`src/rtl/fp_pkg_amisha.sv`:
```
// ---------------------------------------------------------------------------
// fp_pkg_amisha
// Shared constants for the pipelined floating-point adder:
//   GRS_W      - guard/round/sticky extension carried through align/add/normalise
//   PIPE_DEPTH - number of registered stages from acceptance to result
//   ZERO_*     - encoding used for an all-zero result (sign 0, exp 0, frac 0)
//   clog2_amisha - ceiling log2 used to size the leading-zero count
// No ports (package).
// ---------------------------------------------------------------------------
package fp_pkg_amisha;

    localparam int         GRS_W      = 3;
    localparam int         PIPE_DEPTH = 4;
    localparam logic       ZERO_SIGN  = 1'b0;
    localparam logic [63:0] ZERO_FIELD = '0;

    function automatic int clog2_amisha(input int n);
        int r;
        r = 0;
        for (int i = 0; i < 31; i++) begin
            if ((1 << i) < n) begin
                r = i + 1;
            end
        end
        return r;
    endfunction

endpackage

```
`src/rtl/fp_lzc_amisha.sv`:
```
// ---------------------------------------------------------------------------
// fp_lzc_amisha
// Purely combinational leading-zero counter.
// Ports:
//   vec_i [N-1:0]    - vector to scan, MSB first
//   lz_o  [LZ_W-1:0] - number of zeros above the first set bit (N when vec_i == 0)
// ---------------------------------------------------------------------------
module fp_lzc_amisha
    import fp_pkg_amisha::*;
#(
    parameter int N    = 11,
    parameter int LZ_W = clog2_amisha(N + 1)
) (
    input  logic [N-1:0]    vec_i,
    output logic [LZ_W-1:0] lz_o
);

    logic found;

    always_comb begin
        lz_o  = LZ_W'(N);
        found = 1'b0;
        for (int i = N - 1; i >= 0; i--) begin
            if (!found && vec_i[i]) begin
                lz_o  = LZ_W'(N - 1 - i);
                found = 1'b1;
            end
        end
    end

endmodule

```
`src/rtl/fp_adder_pipe_amisha.sv`:
```
// ---------------------------------------------------------------------------
// fp_adder_pipe_amisha
// Four-stage pipelined sign-magnitude floating-point adder,
// value = (-1)^s * 0.frac * 2^exp, zero encoded as exp = 0, frac = 0.
// Stages: sort -> align -> add/sub -> normalise/round/saturate.
// A single global advance (~out_valid | out_ready) stalls every stage.
// Optional feature macro: FP_ADDER_ROUND_EN selects round-to-nearest-even;
// without it the GRS bits are truncated.
// Ports:
//   clk_amisha, rst_n_amisha (async, active-low)
//   in_valid_amisha / in_ready_amisha   - operand handshake
//   sign/exp/frac 1 and 2               - operands (normalised or zero)
//   out_valid_amisha / out_ready_amisha - result handshake
//   sign/exp/frac_out_amisha            - result
//   ovf_amisha / unf_amisha             - saturated / flushed to zero
// ---------------------------------------------------------------------------
module fp_adder_pipe_amisha
    import fp_pkg_amisha::*;
#(
    parameter int EXP_W  = 4,
    parameter int FRAC_W = 8
) (
    input  logic              clk_amisha,
    input  logic              rst_n_amisha,
    input  logic              in_valid_amisha,
    output logic              in_ready_amisha,
    input  logic              sign1_amisha,
    input  logic              sign2_amisha,
    input  logic [EXP_W-1:0]  exp1_amisha,
    input  logic [EXP_W-1:0]  exp2_amisha,
    input  logic [FRAC_W-1:0] frac1_amisha,
    input  logic [FRAC_W-1:0] frac2_amisha,
    output logic              out_valid_amisha,
    input  logic              out_ready_amisha,
    output logic              sign_out_amisha,
    output logic [EXP_W-1:0]  exp_out_amisha,
    output logic [FRAC_W-1:0] frac_out_amisha,
    output logic              ovf_amisha,
    output logic              unf_amisha
);

    localparam int M_W  = FRAC_W + GRS_W;   // fraction + guard/round/sticky
    localparam int S_W  = M_W + 1;          // plus carry
    localparam int E1_W = EXP_W + 1;        // exponent with overflow bit
    localparam int LZ_W = clog2_amisha(M_W + 1);

    logic advance;

    logic              vld_p1_q, sign_p1_q, sub_p1_q;
    logic [EXP_W-1:0]  exp_p1_q, diff_p1_q;
    logic [FRAC_W-1:0] big_p1_q, small_p1_q;

    logic              vld_p2_q, sign_p2_q, sub_p2_q;
    logic [EXP_W-1:0]  exp_p2_q;
    logic [FRAC_W-1:0] big_p2_q;
    logic [M_W-1:0]    small_p2_q;

    logic              vld_p3_q, sign_p3_q;
    logic [EXP_W-1:0]  exp_p3_q;
    logic [S_W-1:0]    sum_p3_q;

    logic              out_valid_q, sign_q, ovf_q, unf_q;
    logic [EXP_W-1:0]  exp_q;
    logic [FRAC_W-1:0] frac_q;
    logic              sign_d, ovf_d, unf_d;
    logic [EXP_W-1:0]  exp_d;
    logic [FRAC_W-1:0] frac_d;

    logic                    op1_big;
    logic [LZ_W-1:0]         lz;
    logic [M_W-1:0]          norm_m;
    logic [E1_W-1:0]         norm_e;
    logic                    is_zero, flush;
    logic [E1_W+FRAC_W-1:0]  rnd;
    logic [EXP_W+FRAC_W:0]   sat;

    // Right shift with every bit pushed past the sticky position ORed into sticky.
    function automatic logic [M_W-1:0] align_small(input logic [FRAC_W-1:0] frac,
                                                   input logic [EXP_W-1:0]  diff);
        logic [M_W-1:0] ext, shifted;
        logic           lost;
        ext = {frac, {GRS_W{1'b0}}};
        if (int'(diff) >= M_W) begin
            shifted = '0;
            lost    = |ext;
        end else begin
            shifted = ext >> diff;
            lost    = |(ext << (M_W - int'(diff)));
        end
        return {shifted[M_W-1:1], shifted[0] | lost};
    endfunction

    // Returns {exp, frac}; a fraction carry re-normalises to 100..0 and bumps exp.
    function automatic logic [E1_W+FRAC_W-1:0] round_mant(input logic [M_W-1:0]  m,
                                                          input logic [E1_W-1:0] e);
        logic [FRAC_W-1:0] f;
        logic              inc;
        logic [FRAC_W:0]   f_inc;
        f = m[M_W-1:GRS_W];
`ifdef FP_ADDER_ROUND_EN
        inc = m[2] & (m[1] | m[0] | f[0]);
`else
        inc = 1'b0;
`endif
        f_inc = {1'b0, f} + {{FRAC_W{1'b0}}, inc};
        if (f_inc[FRAC_W]) begin
            return {e + 1'b1, 1'b1, {(FRAC_W - 1){1'b0}}};
        end
        return {e, f_inc[FRAC_W-1:0]};
    endfunction

    // Returns {ovf, exp, frac}; any exponent past all-ones pins to the largest value.
    function automatic logic [EXP_W+FRAC_W:0] saturate(input logic [E1_W-1:0]   e,
                                                       input logic [FRAC_W-1:0] f);
        if (e[EXP_W]) begin
            return {1'b1, {EXP_W{1'b1}}, {FRAC_W{1'b1}}};
        end
        return {1'b0, e[EXP_W-1:0], f};
    endfunction

    assign advance         = ~out_valid_q | out_ready_amisha;
    assign in_ready_amisha = advance;

    // Ties go to operand 1, so big - small is never negative.
    assign op1_big = {exp1_amisha, frac1_amisha} >= {exp2_amisha, frac2_amisha};

    fp_lzc_amisha #(
        .N    (M_W),
        .LZ_W (LZ_W)
    ) u_lzc (
        .vec_i (sum_p3_q[M_W-1:0]),
        .lz_o  (lz)
    );

    always_comb begin
        norm_m  = '0;
        norm_e  = '0;
        is_zero = 1'b0;
        flush   = 1'b0;
        rnd     = '0;
        sat     = '0;
        sign_d  = ZERO_SIGN;
        exp_d   = ZERO_FIELD[EXP_W-1:0];
        frac_d  = ZERO_FIELD[FRAC_W-1:0];
        ovf_d   = 1'b0;
        unf_d   = 1'b0;
        if (sum_p3_q[S_W-1]) begin
            norm_m = {sum_p3_q[S_W-1:2], sum_p3_q[1] | sum_p3_q[0]};
            norm_e = E1_W'(exp_p3_q) + 1'b1;
        end else if (sum_p3_q[M_W-1:0] == '0) begin
            is_zero = 1'b1;
        end else if (int'(exp_p3_q) >= int'(lz)) begin
            norm_m = sum_p3_q[M_W-1:0] << lz;
            norm_e = E1_W'(exp_p3_q) - E1_W'(lz);
        end else begin
            flush = 1'b1;
        end
        if (flush) begin
            unf_d = 1'b1;
        end else if (!is_zero) begin
            rnd    = round_mant(norm_m, norm_e);
            sat    = saturate(rnd[E1_W+FRAC_W-1:FRAC_W], rnd[FRAC_W-1:0]);
            sign_d = sign_p3_q;
            {ovf_d, exp_d, frac_d} = sat;
        end
    end

    always_ff @(posedge clk_amisha or negedge rst_n_amisha) begin
        if (!rst_n_amisha) begin
            vld_p1_q    <= 1'b0;
            vld_p2_q    <= 1'b0;
            vld_p3_q    <= 1'b0;
            out_valid_q <= 1'b0;
            sign_q      <= 1'b0;
            exp_q       <= '0;
            frac_q      <= '0;
            ovf_q       <= 1'b0;
            unf_q       <= 1'b0;
        end else if (advance) begin
            vld_p1_q    <= in_valid_amisha;
            vld_p2_q    <= vld_p1_q;
            vld_p3_q    <= vld_p2_q;
            // S4 -> output
            out_valid_q <= vld_p3_q;
            sign_q      <= sign_d;
            exp_q       <= exp_d;
            frac_q      <= frac_d;
            ovf_q       <= ovf_d;
            unf_q       <= unf_d;
        end
    end

    always_ff @(posedge clk_amisha) begin
        if (advance) begin
            // S1: sort
            sign_p1_q  <= op1_big ? sign1_amisha : sign2_amisha;
            sub_p1_q   <= sign1_amisha ^ sign2_amisha;
            exp_p1_q   <= op1_big ? exp1_amisha : exp2_amisha;
            diff_p1_q  <= op1_big ? (exp1_amisha - exp2_amisha) : (exp2_amisha - exp1_amisha);
            big_p1_q   <= op1_big ? frac1_amisha : frac2_amisha;
            small_p1_q <= op1_big ? frac2_amisha : frac1_amisha;
            // S2: align
            sign_p2_q  <= sign_p1_q;
            sub_p2_q   <= sub_p1_q;
            exp_p2_q   <= exp_p1_q;
            big_p2_q   <= big_p1_q;
            small_p2_q <= align_small(small_p1_q, diff_p1_q);
            // S3: add/sub
            sign_p3_q  <= sign_p2_q;
            exp_p3_q   <= exp_p2_q;
            sum_p3_q   <= sub_p2_q ? ({1'b0, big_p2_q, {GRS_W{1'b0}}} - {1'b0, small_p2_q})
                                   : ({1'b0, big_p2_q, {GRS_W{1'b0}}} + {1'b0, small_p2_q});
        end
    end

    assign out_valid_amisha = out_valid_q;
    assign sign_out_amisha  = sign_q;
    assign exp_out_amisha   = exp_q;
    assign frac_out_amisha  = frac_q;
    assign ovf_amisha       = ovf_q;
    assign unf_amisha       = unf_q;

endmodule

```
`config.mk`:
```
export PLATFORM = asap7
export DESIGN_NAME = fp_adder_pipe_amisha
export DESIGN_NICKNAME = d
export VERILOG_FILES = /design/src/rtl/fp_pkg_amisha.sv /design/src/rtl/fp_lzc_amisha.sv /design/src/rtl/fp_adder_pipe_amisha.sv
export SDC_FILE = /design/constraint.sdc
export NUM_CORES = 1
export LEC_CHECK = 0
export BUFFER_PORTS_ARGS = -buffer_cell BUFx2_ASAP7_75t_R
export CAP_MARGIN = 15
export CORE_ASPECT_RATIO = 1.75
export CORE_MARGIN = 2
export CORE_UTILIZATION = 40
export CORNER = BC
export CTS_CLUSTER_DIAMETER = 50
export CTS_CLUSTER_SIZE = 14
export DETAILED_ROUTE_END_ITERATION = 12
export PLACE_DENSITY = 0.67
export SYNTH_ARGS = -nofsm -noshare
export SYNTH_HDL_FRONTEND = slang
export SYNTH_SLANG_ARGS = --single-unit
```
`constraint.sdc`:
```
# times in ps, capacitances in fF
create_clock -name clk_amisha -period 360 [get_ports clk_amisha]
set_clock_uncertainty 15 [all_clocks]
set_input_delay 18 -clock clk_amisha [delete_from_list [all_inputs] [get_ports clk_amisha]]
set_output_delay 18 -clock clk_amisha [all_outputs]
set_load 3 [all_outputs]
```
# After elaboration in Yosys (flattened, before gate mapping)
# Cells that the tools add are included.
[totals] wordCells=125 ff_bits=87 romBits=0 out_inout_bits=17 latch_bits=0 ram_bits=0 in_bits=30 memories=0
[op_classes] muxes=61 n_reduce_logical=23 n_mul=0 n_shift=3 addsub=7 n_bitwise=5 div_mod_pow=0 n_lt_le_gt_ge=3 n_eq_ne=0
[ops] operator="13-bit two-way mux" count=5
[ops] operator="4-bit two-way mux" count=15
[ops] operator="11-bit two-way mux" count=5
[ops] operator="8-bit two-way mux" count=4
[ops] operator="11-bit by 32-bit << shifter with 11-bit output" count=1
[ops] operator="1-bit two-way mux" count=28
[ops] operator="5-bit two-way mux" count=3
[ops] operator="11-bit by 11-bit adder with 12-bit output" count=1
[ops] operator="12-bit >= comparator" count=1
[ops] operator="12-bit two-way mux" count=1
[ops] operator="11-bit by 11-bit subtractor with 12-bit output" count=1
[ops] operator="11-bit logical NOT" count=1
[ops] operator="11-bit OR reduction" count=1
[ops] operator="11-bit by 4-bit << shifter with 11-bit output" count=1
[ops] operator="11-bit by 4-bit right shift with 11-bit output" count=1
[ops] operator="1-bit logical AND" count=10
[ops] operator="1-bit logical NOT" count=10
[ops] operator="8-bit OR reduction" count=1
[ops] operator="4-bit subtractor" count=2
[ops] operator="4-bit by 1-bit adder with 5-bit output, second input constant" count=1
[ops] operator="4-bit by 4-bit subtractor with 5-bit output" count=1
[ops] operator="4-bit by 4-bit subtractor with 5-bit output, first input constant" count=1
[ops] operator="4-bit >= comparator" count=1
[ops] operator="4-bit >= comparator, second input constant" count=1
[ops] operator="other kinds (3)" count=5

# Longest topological paths before layout
# Gate-level depths: netlist of the first run.
[depth] depth_word=45 mapped_depth=15 mapped_depth_nobuf=15

# Cells and area by module
# From an unflattened synthesis of the first run, not the netlist that was laid out.
[hier_totals] cells_unflattened=707 hier_area_um2=86.897
[by_module_without_submodules] mod="fp_adder_pipe_amisha" cells_each=689 instances=1 area_each_um2=85.249
[by_module_without_submodules] mod="fp_lzc_amisha" cells_each=18 instances=1 area_each_um2=1.648

# Least setup slack after synthesis of the first run
# Ideal clock, no wire load.
[synth_timing] kind="reg-to-reg" start="register big_p2_q[1]" end="register sum_p3_q[10]" path_stages_with_launch=16 path_buffers=0 t_arrival_ps=291.5 required_time_ps=329.9 path_slack_ps=38.4 cell_sequence="DFFHQNx1 INVx1 FAx1 INVx1 FAx1 INVx1 FAx1 INVx1 FAx1 FAx1 INVx1 MAJx2 OAI21x1 OR3x1 XNOR2x2 OA21x2"
[synth_between] elab_chain_len=2
[synth_lines] element="start, declared" line_no="fp_adder_pipe_amisha.sv:55" rtl="logic [FRAC_W-1:0] big_p2_q;"
[synth_lines] element="start signal, assigned" line_no="fp_adder_pipe_amisha.sv:206" rtl="big_p2_q <= big_p1_q;"
[synth_lines] element="11-bit by 11-bit adder with 12-bit output or 11-bit by 11-bit subtractor with 12-bit output (tied branches)" line_no="fp_adder_pipe_amisha.sv:212, fp_adder_pipe_amisha.sv:211"
[synth_lines] element="12-bit two-way mux (*)" line_no="fp_adder_pipe_amisha.sv:211" rtl="sum_p3_q <= sub_p2_q ? ({1'b0, big_p2_q, {GRS_W{1'b0}}} - {1'b0, small_p2_q})"
[synth_lines] element="end signal, assigned" line_no="fp_adder_pipe_amisha.sv:211"
[synth_lines] element="end, declared" line_no="fp_adder_pipe_amisha.sv:60" rtl="logic [S_W-1:0] sum_p3_q;"
# Mark *: on every way between the ends. The rest lies on a longest branch, timed or not.
# A chain may end at the register's enable or synchronous reset.

# Worst setup path in the final report of the first run
[layout_timing] start="register small_p2_q[4]" end="register sum_p3_q[10]"
[layout_between] elab_chain_len=2
[layout_lines] element="start, declared" line_no="fp_adder_pipe_amisha.sv:56" rtl="logic [M_W-1:0] small_p2_q;"
[layout_lines] element="start signal, assigned" line_no="fp_adder_pipe_amisha.sv:207" rtl="small_p2_q <= align_small(small_p1_q, diff_p1_q);"
[layout_lines] element="11-bit by 11-bit adder with 12-bit output or 11-bit by 11-bit subtractor with 12-bit output (tied branches)" line_no="fp_adder_pipe_amisha.sv:212, fp_adder_pipe_amisha.sv:211"
[layout_lines] element="12-bit two-way mux (*)" line_no="fp_adder_pipe_amisha.sv:211"
# Marked as above.

==> flow_summary.ini, run 1 <==
[run_status]
status = finished, final reports clean

[power]
pwr_density_cell_nw_per_um2 = 25790
intPower_mw = 1.542
clkPwrFrac_pct = 9.5
power_frac_seq_pct = 33.0
p_switching_mw = 1.044
combPwrFrac_pct = 57.5
p_leak_nw = 57.66
max-vdd-ir-drop_mv = 11.39
swShare_pct = 40.35

[sta]
slew_headroom_pct = 61.03
max_freq_mhz = 3023
tightest_slew_ps = 124.7
hold_violations = 0
maxSlewViolCount = 0
final.setup.tns_ps = 0
finalCritPeriodShare_pct = 91.90
holdWs_ps = 2.236
rsz0062_at_grt = false
final.min_clock_period_ps = 330.8
finalWorstSetupSlack_ps = 29.16
setup_violations = 0

[logic_synthesis]
synth_cells = 697
synth_area_sq_um = 87.03
synth.avg_cell_area_sq_um = 0.1249
yosys_warnings = 1
synth_commonest_cells = AO21x1, INVx1, DFFHQNx1, AND2x2, BUFx2
synth_seq_area_share_pct = 31.06
synthArstFlopShare_pct = 21.84
synth-main-ff-cell = DFFHQNx1
netlist.area_leader.share_pct = 22.78
synth_top_area_cell = DFFHQNx1
synth_cell_type_count = 39
yosysMostFrequentCell = AO21x1
ys_ff_latch = 87
synth_area_leaders = DFFHQNx1, AO21x1, DFFASRHQNx1

[clock_network]
cts_sinks = 87
cts_buffer_depth = 2
cts_buffers = 9
cts_tree = built
htreeDepth = 3
cts_root_buf = BUFx4
path_clk_slew_ps = 22
cts_resized = 0
clock_latency_ps = 49

[cells_and_area]
fin_nets = 850
syn2layout_area_growth_pct = 15.21
fin_cells = 960
diodes = 0
drive_gt1_share_pct = 39.85

[critical_path]
r2r_cells = 15
start_kind = flip-flop
slowest_delay_ps = 42
slowest_stage = DFFHQNx1
reg2reg_from = small_p2_q[4]
cp_cell_sequence = INVx1, FAx1, INVx1, FAx1, INVx1, FAx1, INVx1, FAx1, FAx1, INVx1, MAJx2, OAI21x1, OR3x1, XNOR2x2, OA21x2
cp_top_family = adder cells
arrival_ps = 357
endpoint_kind = flip-flop
worstPathMaxFanout = 5
ff2ff_setup_slack_ps = 29
required_ps = 386
cp.buffers_inverters = 5
timing.rr.end = sum_p3_q[10]
criticalPathCategory = reg2reg

[placement]
dp.cells = 869
dp_hpwl_microns = 1284
pre_cts_slack_ps = 27.22
place_congestion = 0.5490
port_buffers = 46

[global_routing]
grt_pass1_vias = 6052
grt_overflow_total = 0
grt_pass1_wl_microns = 2766
track_usage_pct = 5.788
grt_max_degree = 55

[route]
wl_per_cell_microns = 1.763
routed_wl_microns = 1692
m4WireLength_microns = 83
drt-m2-wl_microns = 564
drt_iter0_drc = 115
first_pass_iters = 4
vias_per_cell = 6.624
num_vias = 6359
route.detailed.drc = 0
final_antenna_net_count = 0
dr_wl_m3_microns = 991

[floorplanning]
rows = 71
die_area_sq_um = 356.2
core_area_sq_um = 212.2
die_x_microns = 15.15
io_pins = 47
die_height_microns = 23.51
start_util_pct = 41.01

[min_path]
hp-class = in2async

[job]
drv_cap = 0
## area by class of cell
class                      instances  area, sq um
tie                               19       0.8311
sequential                        87        27.03
timing repair buffer             134        10.02
multi-input combinational        488        52.91
inverter                          74        3.266
clock inverter                     3       0.4957
tap                              142        4.141
fill                            1109        111.9
clock buffer                      13        1.575
## placed cells by master, fill, tap and decap left out, drive strengths merged, types with 9 or more instances in the layout
master	n
AND4	9
NOR2	32
BUF	147
XNOR2	15
AO21	91
INV	76
AO22	10
OR4	10
TIEHI	19
MAJ	14
NAND2	32
AND3	34
OR2	13
OA21	35
DFFHQN	68
OAI21	12
DFFASRHQN	19
AOI21	23
OR3	20
AND2	49
AO211	11
OA211	23
## layer usage
layer	global-route usage [%]	share of wire, %	vias up
M4	1.158	4.9	37
M1	-	-	2634
M6	0	0	0
M7	0	0	-
M2	10.32	33	3504
M3	14.04	59	184
M5	2.048	3.1	0
## worst register-to-register path: cells and delay by family, from the launching register on
family,cells,stage delay (ps)
AO/OA/AOI/OAI,2,22
XOR/XNOR,1,21
adder cells (fa/ha/maj),6,126
buffers and inverters,5,73
flip-flops,1,42
AND/OR/NAND/NOR,1,24
## power groups by stage
| stage | Sequential [mW] | Combinational (mW) | Clock [mW] |
|---|---|---|---|
| finish | 0.853 | 1.49 | 0.246 |
| global route | 0.867 | 1.56 | 0.259 |
| CTS | 0.854 | 1.49 | 0.249 |
| detailed placement | 0.869 | 1.46 | 0 |
| global placement | 0.867 | 1.46 | 0 |
| floorplan | 0.798 | 1.39 | 0 |
## metrics by stage
step | utilization, % | power (mW) | cell area, sq um
final | 47.25 | 2.586 | 100.3
after global routing | 47.25 | 2.682 | 100.3
after CTS | 47.25 | 2.596 | 100.3
after detailed placement | 43.70 | 2.330 | 92.73
after global placement | 43.70 | 2.322 | 92.73
after floorplan | - | 2.192 | 87.82
## registers in the layout, indices dropped and copies added (netlist names), 4 cells and up
name and flops:
exp_p2_q 4, small_p2_q 11, exp_p3_q 4, big_p2_q 8
diff_p1_q 4, big_p1_q 8, frac_out_amisha 8, exp_out_amisha 4
small_p1_q 8, sum_p3_q 12, exp_p1_q 4
## worst max-delay path by stage
stage	startpoint	to	slack (ps)	depth (start not counted)
final	small_p2_q[4]	sum_p3_q[10]	29	15
after global routing	small_p2_q[4]	sum_p3_q[10]	20	15
after CTS	small_p2_q[4]	sum_p3_q[10]	29	15
after detailed placement	small_p2_q[4]	sum_p3_q[10]	27	15
after global placement	small_p2_q[4]	sum_p3_q[10]	29	15
after floorplan	big_p2_q[1]	sum_p3_q[10]	38	15
## logic make-up after synthesis
kind of cell,Yosys count,synth area share [%]
AO/OA/AOI/OAI,243,32.08
other,1,0.05026
AND/OR/NAND/NOR,203,21.09
flip-flops,87,31.06
XOR/XNOR,21,3.870
buffers and inverters,121,8.092
adder cells (fa/ha/maj),21,3.753
## what timing repair did
| action | 4_1_cts | 5_1_grt |
|---|---|---|
| endpoints found under the hold margin | 52 | 0 |
| hold buffers | 75 | 0 |
| setup buffers | 0 | 0 |
Note: power is estimated with default switching activity, not from simulation.
==> run 2: changes to the inputs <==
--- a/config.mk
+++ b/config.mk
@@ -5,6 +5,7 @@
 export SDC_FILE = /design/constraint.sdc
 export NUM_CORES = 1
 export LEC_CHECK = 0
+export ABC_AREA = 1
 export BUFFER_PORTS_ARGS = -buffer_cell BUFx2_ASAP7_75t_R
 export CAP_MARGIN = 15
 export CORE_ASPECT_RATIO = 1.75
==> run 2 against run 1 <==
  * Via count decreased by 7.0%
  * Synthesized cell count rose by 3.3%
  * Clock power rose by 4%
  * Non-clock buffer count shrank 12
  * Final cell count grew 2.7%
  * Total power increased by 8.8%
  * Global-route usage down 0.23 points
  * Combinational power grew 14%
  * Area after synthesis is 2.7% lower
  * Fmax is 2.5% higher
==> flow_summary.ini, run 2 <==
[run_status]
status = finished, final reports clean

[route]
vias_per_cell = 5.999
final_antenna_net_count = 0
route.detailed.drc = 0
drt_iter0_drc = 91
first_pass_iters = 4
wl_per_cell_microns = 1.567
num_vias = 5915
routed_wl_microns = 1545

[critical_path]
endpoint_kind = flip-flop
start_kind = flip-flop
ff2ff_setup_slack_ps = 37
required_ps = 380
criticalPathCategory = reg2reg
worstPathMaxFanout = 3
crit_path_end = sum_p3_q[11]
critPathLaunch = small_p2_q[4]
r2r_cells = 15
arrival_ps = 343
reg2reg_from = small_p2_q[4]
timing.rr.end = sum_p3_q[11]

[clock_network]
cts_buffers = 9
cts_tree = built
clock_latency_ps = 49
htreeDepth = 3
cts_root_buf = BUFx4
cts_buffer_depth = 2
cts_setup_buffers = 0
cts_resized = 0
path_clk_slew_ps = 21
cts_sinks = 87

[cells_and_area]
diodes = 0
drive_gt1_share_pct = 28.13
final_util_pct = 47.80
syn2layout_area_growth_pct = 16.43
layout_common_cells = BUFx2, INVx1, AO21x1
fin_nets = 878
largest_reg_flops = 12
top_register = sum_p3_q
largestRegisters = sum_p3_q (12), small_p2_q (11)
final_common_cell = BUFx2
nFillCells = 1063
finalInstanceArea_sq_um = 98.55

[floorplanning]
io_pins = 47
core_area_sq_um = 206.2
die_x_microns = 15.00
die_area_sq_um = 348.5
rows = 70
die_height_microns = 23.24
start_util_pct = 41.05

[logic_synthesis]
synth_xor_xnor_area_share_pct = 3.032
synth_area_sq_um = 84.64
synth_comb_area_leader = compound AO/OA/AOI/OAI gates
synth-main-ff-cell = DFFHQNx1
ys_ff_latch = 87
yosysMostFrequentCell = INVx1
synth_commonest_cells = INVx1, AO21x1, NOR2x1, DFFHQNx1, OAI21x1
netlist.area_leader.share_pct = 23.43
synth_compound_area_share_pct = 31.59
synth_cells = 720
synth_top_area_cell = DFFHQNx1
synth_fa_ha_area_share_pct = 2.463
synthArstFlopShare_pct = 21.84
yosys.area_share.simple_pct = 22.07
synth_area_leaders = DFFHQNx1, AO21x1, OAI21x1
yosys_warnings = 1
synth.avg_cell_area_sq_um = 0.1176
synth_seq_area_share_pct = 31.94
synth_cell_type_count = 38

[global_routing]
grtUsagem4_pct = 1.275
grt_max_degree = 83
track_usage_pct = 5.556
use_m2_pct = 9.823
grt_pass1_wl_microns = 2631
grt_pass1_vias = 5879
grt_overflow_total = 0
top_usage_layer = M3
use_m3_pct = 13.93

[sta]
final.min_clock_period_ps = 322.7
rsz0062_at_grt = false
tightest_slew_ps = 184.9
maxSlewViolCount = 0
final.setup.tns_ps = 0
hold_violations = 0
max_freq_mhz = 3099
slew_headroom_pct = 42.22
setup_violations = 0
holdWs_ps = 1.456
finalCritPeriodShare_pct = 89.64

[power]
combPwrFrac_pct = 60.5
finalPower_mw = 2.814
clkPwrFrac_pct = 9.1
swShare_pct = 43.74
p_leak_nw = 53.65
p_switching_mw = 1.231
pwr_density_cell_nw_per_um2 = 28550
intPower_mw = 1.583
power_frac_seq_pct = 30.4
max-vdd-ir-drop_mv = 9.931

[min_path]
hp-class = in2reg

[placement]
port_buffers = 46
dp_hpwl_microns = 1201
place_congestion = 0.5707
dpl_cell_area_sq_um = 91.13

[job]
drv_cap = 0
-- run 2: through the flow --
stage	instances	worst slack (ps)
after global placement	898	34.73
after CTS	986	34.26
final	986	37.30
after detailed placement	898	33.56
after floorplan	738	51.28
after global routing	986	25.44
-- run 2: power groups by stage --
stage	logic, mW	registers (mW)	clock network (mW)
floorplan	1.54	0.829	0
global placement	1.66	0.871	0
detailed placement	1.67	0.873	0
CTS	1.71	0.857	0.260
global route	1.79	0.871	0.269
finish	1.70	0.854	0.256
-- run 2: cells by family (layout without fill, tap and decap cells) --
| logic type | count (synthesis) | after routing |
|---|---|---|
| other | 1 | 19 |
| flip-flops | 87 | 87 |
| AND/OR/NAND/NOR | 200 | 200 |
| AO/OA/AOI/OAI | 255 | 255 |
| XOR/XNOR | 16 | 16 |
| buffers and inverters | 149 | 257 |
| adder cells (fa/ha/maj) | 12 | 12 |
-- run 2: final cells by class --
cell class / count / area [sq um] / area share, %
multi-input cells: 483 / 50.13 / 50.87
flip-flops and latches: 87 / 27.03 / 27.43
repair buffers: 122 / 9.069 / 9.203
inverters: 119 / 5.234 / 5.311
well taps: 140 / 4.082 / 4.143
clock buffers: 12 / 1.560 / 1.583
tie cells: 19 / 0.8311 / 0.8433
clock inverters: 4 / 0.6124 / 0.6214
-- run 2: repair_timing --
action,CTS,global route
hold buffers,72,0
endpoints found under the hold margin,45,0
endpoints found under the setup margin,0,0
-- run 2: worst min-delay path by stage --
stage                     slack [ps]  depth (start not counted)        startpoint                end
after floorplan                  -14                          0      rst_n_amisha  exp_out_amisha[0]
after global placement            11                          1      rst_n_amisha           vld_p1_q
after detailed placement          11                          1      rst_n_amisha           vld_p1_q
after CTS                        0.9                          6   frac2_amisha[5]        big_p1_q[5]
after global routing               2                          4  out_ready_amisha           vld_p2_q
final                              1                          4  out_ready_amisha           vld_p2_q
-- run 2: critical path, cell delays in order (launching register included) --
cell and delay [ps]:
DFFHQNx1 44, INVx1 23, FAx1 20, INVx1 13
FAx1 15, INVx1 13, FAx1 14, INVx1 13
FAx1 19, FAx1 28, INVx1 9, MAJx2 20
NOR2x1 13, OAI21x1 10, OA211x2 28, AOI22x1 11
-- run 2: metal layers --
layer  wire length (microns)  vias up
M2                       528     3200
M6                         0        0
M4                        58       29
M5                        30        0
M1                         -     2564
M3                       928      122
M7                         0        -
